[src/rtl/even_run_monitor.sv]
// even_run_monitor
//   Watches the registered parity flag from the even/odd classifier and keeps
//   saturating even/odd sample counts plus the length of the current
//   same-parity run. Pulses streak_hit when an even run first reaches RUN_LEN
//   and sets a sticky alarm at the same time.
//
// Parameters
//   CNT_W   width of even_count, odd_count and run_len (saturate at 2^CNT_W-1)
//   RUN_LEN even-run length that fires streak_hit (1 .. 2^CNT_W-1)
//
// Ports
//   clk          system clock, rising edge
//   reset        asynchronous active-low reset
//   sample_valid isEven carries a new sample this cycle
//   isEven       parity of the sample (1 = even)
//   clear        synchronous clear of counts, run and alarm (drops any sample)
//   even_count   saturating count of accepted even samples
//   odd_count    saturating count of accepted odd samples
//   run_len      saturating length of the current same-parity run
//   run_is_even  current run is even
//   streak_hit   one-cycle pulse when an even run first reaches RUN_LEN
//   alarm        sticky flag, set with streak_hit
module even_run_monitor #(
    parameter int unsigned CNT_W   = 8,
    parameter int unsigned RUN_LEN = 4
) (
    input  logic             clk,
    input  logic             reset,
    input  logic             sample_valid,
    input  logic             isEven,
    input  logic             clear,
    output logic [CNT_W-1:0] even_count,
    output logic [CNT_W-1:0] odd_count,
    output logic [CNT_W-1:0] run_len,
    output logic             run_is_even,
    output logic             streak_hit,
    output logic             alarm
);

    typedef enum logic [1:0] {
        IDLE     = 2'd0,
        EVEN_RUN = 2'd1,
        ODD_RUN  = 2'd2
    } state_t;

    localparam logic [CNT_W-1:0] ONE       = CNT_W'(1);
    localparam logic [CNT_W-1:0] RUN_LEN_C = CNT_W'(RUN_LEN);

    state_t           r_state;
    logic [CNT_W-1:0] r_even_cnt;
    logic [CNT_W-1:0] r_odd_cnt;
    logic [CNT_W-1:0] r_run_len;
    logic             r_streak_hit;
    logic             r_alarm;

    state_t           w_state_nxt;
    logic [CNT_W-1:0] w_even_nxt;
    logic [CNT_W-1:0] w_odd_nxt;
    logic [CNT_W-1:0] w_run_nxt;
    logic             w_hit_nxt;
    logic             w_alarm_nxt;
    logic             w_at_target;

    // True when the run already sits at RUN_LEN in EVEN_RUN; a saturated run
    // that stays at RUN_LEN must not fire again.
    assign w_at_target = (r_state == EVEN_RUN) && (r_run_len == RUN_LEN_C);

    always_comb begin
        w_state_nxt = r_state;
        w_even_nxt  = r_even_cnt;
        w_odd_nxt   = r_odd_cnt;
        w_run_nxt   = r_run_len;
        w_hit_nxt   = 1'b0;
        w_alarm_nxt = r_alarm;

        if (clear) begin
            w_state_nxt = IDLE;
            w_even_nxt  = '0;
            w_odd_nxt   = '0;
            w_run_nxt   = '0;
            w_alarm_nxt = 1'b0;
        end else if (sample_valid) begin
            if (isEven) begin
                w_even_nxt = (r_even_cnt == '1) ? r_even_cnt : r_even_cnt + ONE;
            end else begin
                w_odd_nxt = (r_odd_cnt == '1) ? r_odd_cnt : r_odd_cnt + ONE;
            end

            case (r_state)
                IDLE: begin
                    w_state_nxt = isEven ? EVEN_RUN : ODD_RUN;
                    w_run_nxt   = ONE;
                end
                EVEN_RUN: begin
                    if (isEven) begin
                        w_run_nxt = (r_run_len == '1) ? r_run_len : r_run_len + ONE;
                    end else begin
                        w_state_nxt = ODD_RUN;
                        w_run_nxt   = ONE;
                    end
                end
                ODD_RUN: begin
                    if (!isEven) begin
                        w_run_nxt = (r_run_len == '1) ? r_run_len : r_run_len + ONE;
                    end else begin
                        w_state_nxt = EVEN_RUN;
                        w_run_nxt   = ONE;
                    end
                end
                default: begin
                    w_state_nxt = IDLE;
                    w_run_nxt   = '0;
                end
            endcase

            if ((w_state_nxt == EVEN_RUN) && (w_run_nxt == RUN_LEN_C) && !w_at_target) begin
                w_hit_nxt   = 1'b1;
                w_alarm_nxt = 1'b1;
            end
        end
    end

    always_ff @(posedge clk or negedge reset) begin
        if (!reset) begin
            r_state      <= IDLE;
            r_even_cnt   <= '0;
            r_odd_cnt    <= '0;
            r_run_len    <= '0;
            r_streak_hit <= 1'b0;
            r_alarm      <= 1'b0;
        end else begin
            r_state      <= w_state_nxt;
            r_even_cnt   <= w_even_nxt;
            r_odd_cnt    <= w_odd_nxt;
            r_run_len    <= w_run_nxt;
            r_streak_hit <= w_hit_nxt;
            r_alarm      <= w_alarm_nxt;
        end
    end

    assign even_count  = r_even_cnt;
    assign odd_count   = r_odd_cnt;
    assign run_len     = r_run_len;
    assign run_is_even = (r_state == EVEN_RUN);
    assign streak_hit  = r_streak_hit;
    assign alarm       = r_alarm;

endmodule

[config.mk]
export PLATFORM = ihp-sg13g2
export DESIGN_NAME = even_run_monitor
export DESIGN_NICKNAME = d
export VERILOG_FILES = /design/src/rtl/even_run_monitor.sv
export SDC_FILE = /design/constraint.sdc
export NUM_CORES = 1
export LEC_CHECK = 0
export BUFFER_PORTS_ARGS = -buffer_cell sg13g2_buf_1
export CAP_MARGIN = 25
export CORE_ASPECT_RATIO = 0.9
export CORE_MARGIN = 20
export CORE_UTILIZATION = 51
export DETAILED_ROUTE_END_ITERATION = 8
export PLACE_DENSITY = 0.85
export REMOVE_ABC_BUFFERS = 1
export SLEW_MARGIN = 5
export SYNTH_ARGS = -nofsm -noshare
export SYNTH_HDL_FRONTEND = slang
export SYNTH_SLANG_ARGS = --single-unit
[constraint.sdc]
create_clock -name clk -period 3.65 [get_ports clk]
set_clock_uncertainty 0.15 [all_clocks]
set_input_delay 1.095 -clock clk [delete_from_list [all_inputs] [get_ports clk]]
set_output_delay 1.095 -clock clk [all_outputs]
set_load 0.01 [all_outputs]
==> summary.md, run 1 <==
| Metric | Value |
|---|---|
| Status | `completed` |
| Compound-Gate Fraction of Synth Area | `between 10% and 20%` |
| Starting DRT DRC Count | `80` |
| Worst Hold Class | `flop to flop` |
| Crit end category | `flop` |
| DR vias/cell | `around 6.3` |
| Synth warn | `1` |
| Slowest Stage Delay on Critical Path | `0.22 ns` |
| RR Endpoint | `run_len[5]` |
| Max-fanout violation count | `0` |
| TritonCTS Sinks | `28` |
| Final wirelength | `4952 µm` |
| Synth cell types | `29` |
| Sw frac | `between 10% and 20%` |
| Core ar. | `slightly below 5000 µm²` |
| Multi-input logic area | `1265 µm²` |
| Worst Hold Launch | `alarm` |
| H-Tree Depth | `2` |
| Root Driver | `buf_4` |
| DP HPWL | `slightly below 4000 µm` |
| Final count of hold timing violations | `0` |
| DRC violations left | `0` |
| Routed wire length per instance | `approximately 23 µm` |
| First-pass GRT wire length | `roughly 8000 µm` |
| Die area | `12980 µm²` |
| Num rows | `17` |
| Fin crit period | `2.138 ns` |
| Hold-fix buffers, CTS | `0` |
| All-Layer GR Usage | `roughly 5.5%` |
| Switching power | `0.00008250 W` |
| RR Startpoint | `r_state[0]` |
| Post-synth top area cell | `dfrbpq_1` |
| Clock-pin slew on the worst setup and hold paths | `0.05 ns` |
| Clk network pwr share | `approximately a fifth` |
| Post-synthesis mux area share | `0%` |
| #FFs+latches synth | `28` |
| Final setup viols | `0` |
| Xor and xnor area share after synthesis | `3.127%` |
| Tcrit/Tclk final | `between 50% and 60%` |
| # fillers | `274` |
| Hold Path End | `alarm` |
| Power Dens Cells | `between 150 and 200 nW/µm²` |
| Grt total ovfl | `0` |
| Skew-Pair Late Insertion Delay | `0.20 ns` |
| Die height | `~110 µm` |
| Die Wd | `between 100 and 150 µm` |
| CTS resizes | `0` |
| Tapcells | `0` |
| Share of layout cells above drive strength 1 | `under 10%` |
| CTS tree | `done` |
| Lkg Pwr | `~130 nW` |
| Routability cong. | `0.4907` |
| Mean Syn Cell Area | `between 15 and 20 µm²` |
| Gate power share | `around 4.5%` |
| Design Area, Final | `just over 3000 µm²` |
| Relative slew slack | `90.22%` |
| CTS Buf Count | `5` |
| Layout Area Growth over Synthesis | `10.23%` |
| Nets@finish | `about 230` |
| P_int | `0.0004770 W` |
| Largest family of logic cells by synthesized area | `simple AND/OR/NAND/NOR gates` |
| Crit Path Class | `input port to flop` |
| CP startpoint kind | `input port` |
| Clock Path Buffers | `2` |
| Req. time, crit path | `roughly 3.6 ns` |
| Final ANT Viol Nets | `0` |
| Actual slew at the worst max-slew pin | `0.2453 ns` |
| FMAX | `about 0.47 GHz` |
| I/O pin count | `32` |
| Max-capacitance violation count | `0` |
| Inserted Diodes | `0` |
| Seq/Total Area, Yosys | `between 40% and 50%` |
| Fraction of the mapped netlist area in simple logic gates | `29.06%` |
| TritonRoute pass-1 iters | `4` |
| # Post-CTS Setup Buffers | `0` |
| Largest cells by area after synthesis | `dfrbpq_1, a21oi_1, nor2_1, nand2_1, o21ai_1` |
| Reg2Reg Setup Slack | `~2.3 ns` |
| Starting density of the core | `between 50% and 60%` |
| CP Cell Sequence | `buf_1 > buf_1 > nand4_1 > nor2_2 > nand4_1 > nor3_1 > nor3_2` |
| Post-synthesis cell count | `~180` |
| Slowest CP cell | `nand4_1` |
| Hold path depth | `1` |
| CP arrival | `between 2 and 2.5 ns` |
| Seq. cell area | `about 1400 µm²` |
| DR vias | `1371` |
| Vias in the first global route | `roughly 1400` |
| Largest net degree at the start of global routing | `9` |
| RSZ-0062 raised after global routing | `no` |
| Reg2Reg Depth | `6` |
| Syn Std Cell Area | `roughly 2800 µm²` |
| Slew Limit Fails | `0` |
| Top cell type's share of synthesized area | `around half` |
| Setup TNS | `0 ns` |
| Total power | `0.0005597 W` |
| CP max FO | `8` |
| Placed cell area | `2997 µm²` |
| Reg power frac | `about three quarters` |
| PortBufs | `31` |
| Maximum vdd drop | `approximately 1.7 mV` |
| Antenna violations before repair | `0` |
[registers in the layout (all words and copies together), names as in the netlist]
register,flops
even_count,8
alarm,1
streak_hit,1
run_len,8
r_state,2
odd_count,8
[metal layers]
metal	GRT usage, %	vias to the layer above	wire, µm
Metal2	14.36	625	2736
Metal3	8.402	24	2108
Metal4	0	0	108
Metal5	0	-	0
Metal1	-	722	-
[layout make-up]
cell class              count  area share [%]
multi-input cells         132           41.19
clock buffers               5           2.364
flip-flops and latches     28           44.68
inverters                  13           2.305
repair buffers             40           9.456
[placed cells by master (no fill, tap or decap), types with 2 or more instances in the layout]
cell type  Yosys  layout
or2_1          3       3
nor3_1        10      10
a21o_1         2       2
buf_1          3      40
nand3b_1       2       2
and2_1         6       6
nand2_1       15      15
nand3_1        7       7
nor2_1        21      21
a221oi_1       2       2
a21oi_1       19      19
nand2b_1       4       4
and4_1         4       4
inv_1         13      13
a22oi_1        3       3
o21ai_1       12      12
nor2b_1        3       3
xor2_1         2       2
buf_4          0       5
nand4_1        6       6
xnor2_1        4       4
dfrbpq_1      28      28
and3_1         2       2
[how the worst max path moves through the flow]
stage	startpoint	end	slack (ns)	cells after the start
6_report	sample_valid	even_count[6]	1.51	7
5_1_grt	sample_valid	even_count[7]	1.42	7
4_1_cts	sample_valid	even_count[7]	1.53	7
3_5_place_dp	sample_valid	even_count[6]	1.33	7
3_3_place_gp	sample_valid	even_count[6]	1.37	7
2_1_floorplan	isEven	run_len[1]	1.64	5
[power groups by stage]
stage / registers [W] / clock network, W / logic (W)
floorplan: 0.000428 / 0 / 0.0000103
global placement: 0.000428 / 0 / 0.0000246
detailed placement: 0.000428 / 0 / 0.0000253
CTS: 0.000422 / 0.000115 / 0.0000254
global route: 0.000422 / 0.000122 / 0.0000286
finish: 0.000422 / 0.000112 / 0.0000254
[synthesized netlist by cell type]
library cell / number
or3_2: 1
buf_2: 1
or2_1: 3
inv_1: 13
nor4_2: 1
nand3b_1: 2
nand3_1: 7
buf_1: 3
a21o_1: 2
nand2b_1: 4
nor4_1: 1
nor2_1: 21
a21oi_1: 19
and4_1: 4
xor2_1: 2
and2_1: 6
a221oi_1: 2
nand4_1: 6
a22oi_1: 3
nor3_1: 10
nor3_2: 1
nor2b_1: 3
and3_1: 2
nor2_2: 1
nand2_1: 15
dfrbpq_1: 28
o21ai_1: 12
xnor2_1: 4
buf_8: 2
[worst max-delay path: cells and delay by family]
| kind | cells | cell delay (ns) |
|---|---|---|
| buf+inv | 2 | 0.22 |
| simple gates | 5 | 0.75 |
[metrics by stage]
step	setup slack, ns	cells	utilization [%]	hold slack (ns)
after floorplan	1.635	173	-	0.1560
after global placement	1.375	213	60.36	0.1524
after detailed placement	1.327	213	60.36	0.1590
after CTS	1.534	218	61.82	0.1759
after global routing	1.421	218	61.82	0.1866
final	1.512	218	61.82	0.1707
[logic make-up (layout without fill, tap and decap cells)]
family	after synthesis	in the layout
simple gates	88	88
compound gates	38	38
flops	28	28
buf+inv	19	58
xor+xnor	6	6
No activity file was read; power rests on OpenSTA's default activity.
==> run 2, diff against run 1 <==
--- a/config.mk
+++ b/config.mk
@@ -5,13 +5,14 @@
 export SDC_FILE = /design/constraint.sdc
 export NUM_CORES = 1
 export LEC_CHECK = 0
+export ABC_AREA = 1
 export BUFFER_PORTS_ARGS = -buffer_cell sg13g2_buf_1
 export CAP_MARGIN = 25
 export CORE_ASPECT_RATIO = 0.9
 export CORE_MARGIN = 20
-export CORE_UTILIZATION = 51
+export CORE_UTILIZATION = 49
 export DETAILED_ROUTE_END_ITERATION = 8
-export PLACE_DENSITY = 0.85
+export PLACE_DENSITY = 0.87
 export REMOVE_ABC_BUFFERS = 1
 export SLEW_MARGIN = 5
 export SYNTH_ARGS = -nofsm -noshare
==> constraint.sdc (replaced) <==
create_clock -name clk -period 1.9 [get_ports clk]
set_clock_uncertainty 0.15 [all_clocks]
set_input_delay 0.57 -clock clk [delete_from_list [all_inputs] [get_ports clk]]
set_output_delay 0.57 -clock clk [all_outputs]
set_load 0.01 [all_outputs]
==> run 2 against run 1 <==
  * Synthesized cell count is 1.1% higher
  * Sequential power is 92% higher
  * Sequential share of layout area is 1.9 points higher
  * Hold slack worse by 0.020 ns
  * Wire length is 8.3% lower
  * Largest cell class unchanged
  * Global-route usage is 0.25 points lower
  * First-iteration DRC count is 24% higher
  * Sequential cell count stayed put
==> summary.md, run 2 <==
| Metric | Value |
|---|---|
| Seq. cell area | `approximately 1400 µm²` |
| Placed cell area | `between 2000 and 3000 µm²` |
| TritonRoute pass-1 iters | `4` |
| Worst Hold Class | `flop to flop` |
| Critical path startpoint | `isEven` |
| P_int | `0.0009162 W` |
| Power Dens Cells | `around 360 nW/µm²` |
| Crit end category | `flop` |
| Slew Limit Fails | `0` |
| Seq/Total Area, Yosys | `between 50% and 60%` |
| Fin crit period | `about 1.4 ns` |
| Vias in the first global route | `between 1000 and 1500` |
| Synth cell types | `22` |
| RR Startpoint | `run_len[0]` |
| Clock Path Buffers | `2` |
| Crit Path Class | `input port to flop` |
| Antenna violations before repair | `0` |
| CP Cell Sequence | `buf_1 > nand2_1 > o21ai_1 > nor2b_1 > inv_1 > a21oi_1 > a21o_1` |
| Max-fanout violation count | `0` |
| Status | `completed` |
| Starting density of the core | `a little over half` |
| Most common cell after layout, fill and taps aside | `buf_1` |
| Design Area, Final | `around 2900 µm²` |
| Reg2Reg Depth | `9` |
| Routed wire length per instance | `just over 20 µm` |
| Grt total ovfl | `0` |
| Root Driver | `buf_4` |
| Slowest Stage Delay on Critical Path | `roughly 0.18 ns` |
| Most frequent cells in the layout | `buf_1, nand2_1, inv_1, dfrbpq_1, a21oi_1` |
| Hold-fix buffers, CTS | `0` |
| Hold path depth | `2` |
| Lkg Pwr | `~130 nW` |
| # fillers | `around 280` |
| Die height | `around 110 µm` |
| Tapcells | `0` |
| CP max FO | `5` |
| DP HPWL | `between 3000 and 4000 µm` |
| DRC violations left | `0` |
| First-pass GRT wire length | `between 7000 and 8000 µm` |
| CP startpoint kind | `input port` |
| Layout Area Growth over Synthesis | `12.17%` |
| Routability cong. | `about 0.49` |
| Slowest CP cell | `nor2b_1` |
| PortBufs | `31` |
| Mean Syn Cell Area | `about 14 µm²` |
| #FFs+latches synth | `28` |
| Clk network pwr share | `19.9%` |
| Most numerous cell in the Yosys netlist | `nand2_1` |
| Gate power share | `approximately 4.5%` |
| Top cell type's share of synthesized area | `52.28%` |
| FMAX | `around 0.69 GHz` |
| TritonCTS Sinks | `28` |
| Max-capacitance violation count | `0` |
| Inserted Diodes | `0` |
| Core ar. | `just under 5000 µm²` |
| Final ANT Viol Nets | `0` |
| Largest cells by area after synthesis | `dfrbpq_1, nand2_1, a21oi_1, inv_1, o21ai_1` |
| Die Wd | `around 120 µm` |
| Hold WS | `between 0.15 and 0.2 ns` |
| Sw frac | `roughly 14%` |
| Final count of hold timing violations | `0` |
| Multi-input logic area | `around 1100 µm²` |
| DR vias | `1265` |
| Post-synth top area cell | `dfrbpq_1` |
| CTS Buf Count | `5` |
| CTS resizes | `0` |
| Tcrit/Tclk final | `about three quarters` |
| H-Tree Depth | `2` |
| Post-synth top flop | `dfrbpq_1` |
| Skew-Pair Late Insertion Delay | `around 0.2 ns` |
| Req. time, crit path | `between 1.5 and 2 ns` |
| Reg power frac | `around three quarters` |
| RSZ-0062 raised after global routing | `no` |
| Final wirelength | `around 4500 µm` |
| Num rows | `17` |
| DR vias/cell | `~5.8` |
| Relative slew slack | `between 80 and 90%` |
| Die area | `about 13000 µm²` |
| CP arrival | `between 1 and 1.5 ns` |
| Nets@finish | `~230` |
| Switching power | `approximately 0.00016 W` |
| CTS tree | `done` |
| Post-synthesis cell count | `between 150 and 200` |
| Setup TNS | `0 ns` |
| # Post-CTS Setup Buffers | `0` |
| I/O pin count | `32` |
| Final setup viols | `0` |
| Maximum vdd drop | `around 3.7 mV` |
| Largest net degree at the start of global routing | `9` |
| All-Layer GR Usage | `under 10%` |
| Actual slew at the worst max-slew pin | `approximately 0.27 ns` |
| Synth warn | `1` |
| Syn Std Cell Area | `between 2000 and 3000 µm²` |
| Clock-pin slew on the worst setup and hold paths | `around 0.050 ns` |
| Post-synth top cells | `nand2_1, dfrbpq_1, inv_1, a21oi_1, nor2_1` |
| Share of layout cells above drive strength 1 | `7.273%` |
| Worst Hold Launch | `alarm` |
| Starting DRT DRC Count | `99` |
| Final core occ | `between 50% and 60%` |
| Total power | `roughly 0.0011 W` |
run 2: cell type report:
class	instances	share of cell area, %
clock buffer	5	2.466
inverter	29	5.425
multi-input combinational	122	36.62
sequential	28	46.61
timing repair buffer	36	8.878
run 2: cells by family after synthesis:
group	count (synthesis)	share of synthesized area (%)
DFF	28	52.28
xor gates and xnor gates	2	1.107
AOI/OAI and AO/OA	39	14.18
buffers and inverters	31	6.639
and+or+nand+nor	81	25.80
run 2: path summary, 6_finish.rpt:
path / to / slack (ns)
max: run_len[1] / 0.45
min: alarm / 0.15
max reg2reg: alarm / 0.46
min reg2reg: alarm / 0.15
max in group asynchronous: even_count[7] / 0.77
min in group asynchronous: run_len[4] / 0.55
run 2: routing by layer:
layer   routed length [µm]  global-route usage (%)  share of wire [%]  vias up
Metal1                   -                       -                  -      683
Metal2                2385                   13.53                 53      562
Metal3                2067                   8.160                 46       20
Metal4                  87                       0                1.9        0
Metal5                   0                       0                  0        -
run 2: power groups by stage:
stage	sequential, W	combinational [W]	clock (W)
final	0.000809	0.0000487	0.000214
after CTS	0.000809	0.0000489	0.000220
after global placement	0.000820	0.0000479	0
after global routing	0.000809	0.0000549	0.000237
after floorplan	0.000821	0.0000236	0
after detailed placement	0.000821	0.0000485	0
run 2: worst max-delay path, delay by kind of cell:
family	cells	cell delay, ns
buf+inv	2	0.21
compound gates	3	0.33
simple gates	2	0.27
run 2: metrics by stage:
step	cells	worst slack (ns)
3_3_place_gp	215	0.2642
2_1_floorplan	179	0.4058
6_report	220	0.4524
4_1_cts	220	0.4655
3_5_place_dp	215	0.2616
5_1_grt	220	0.3182
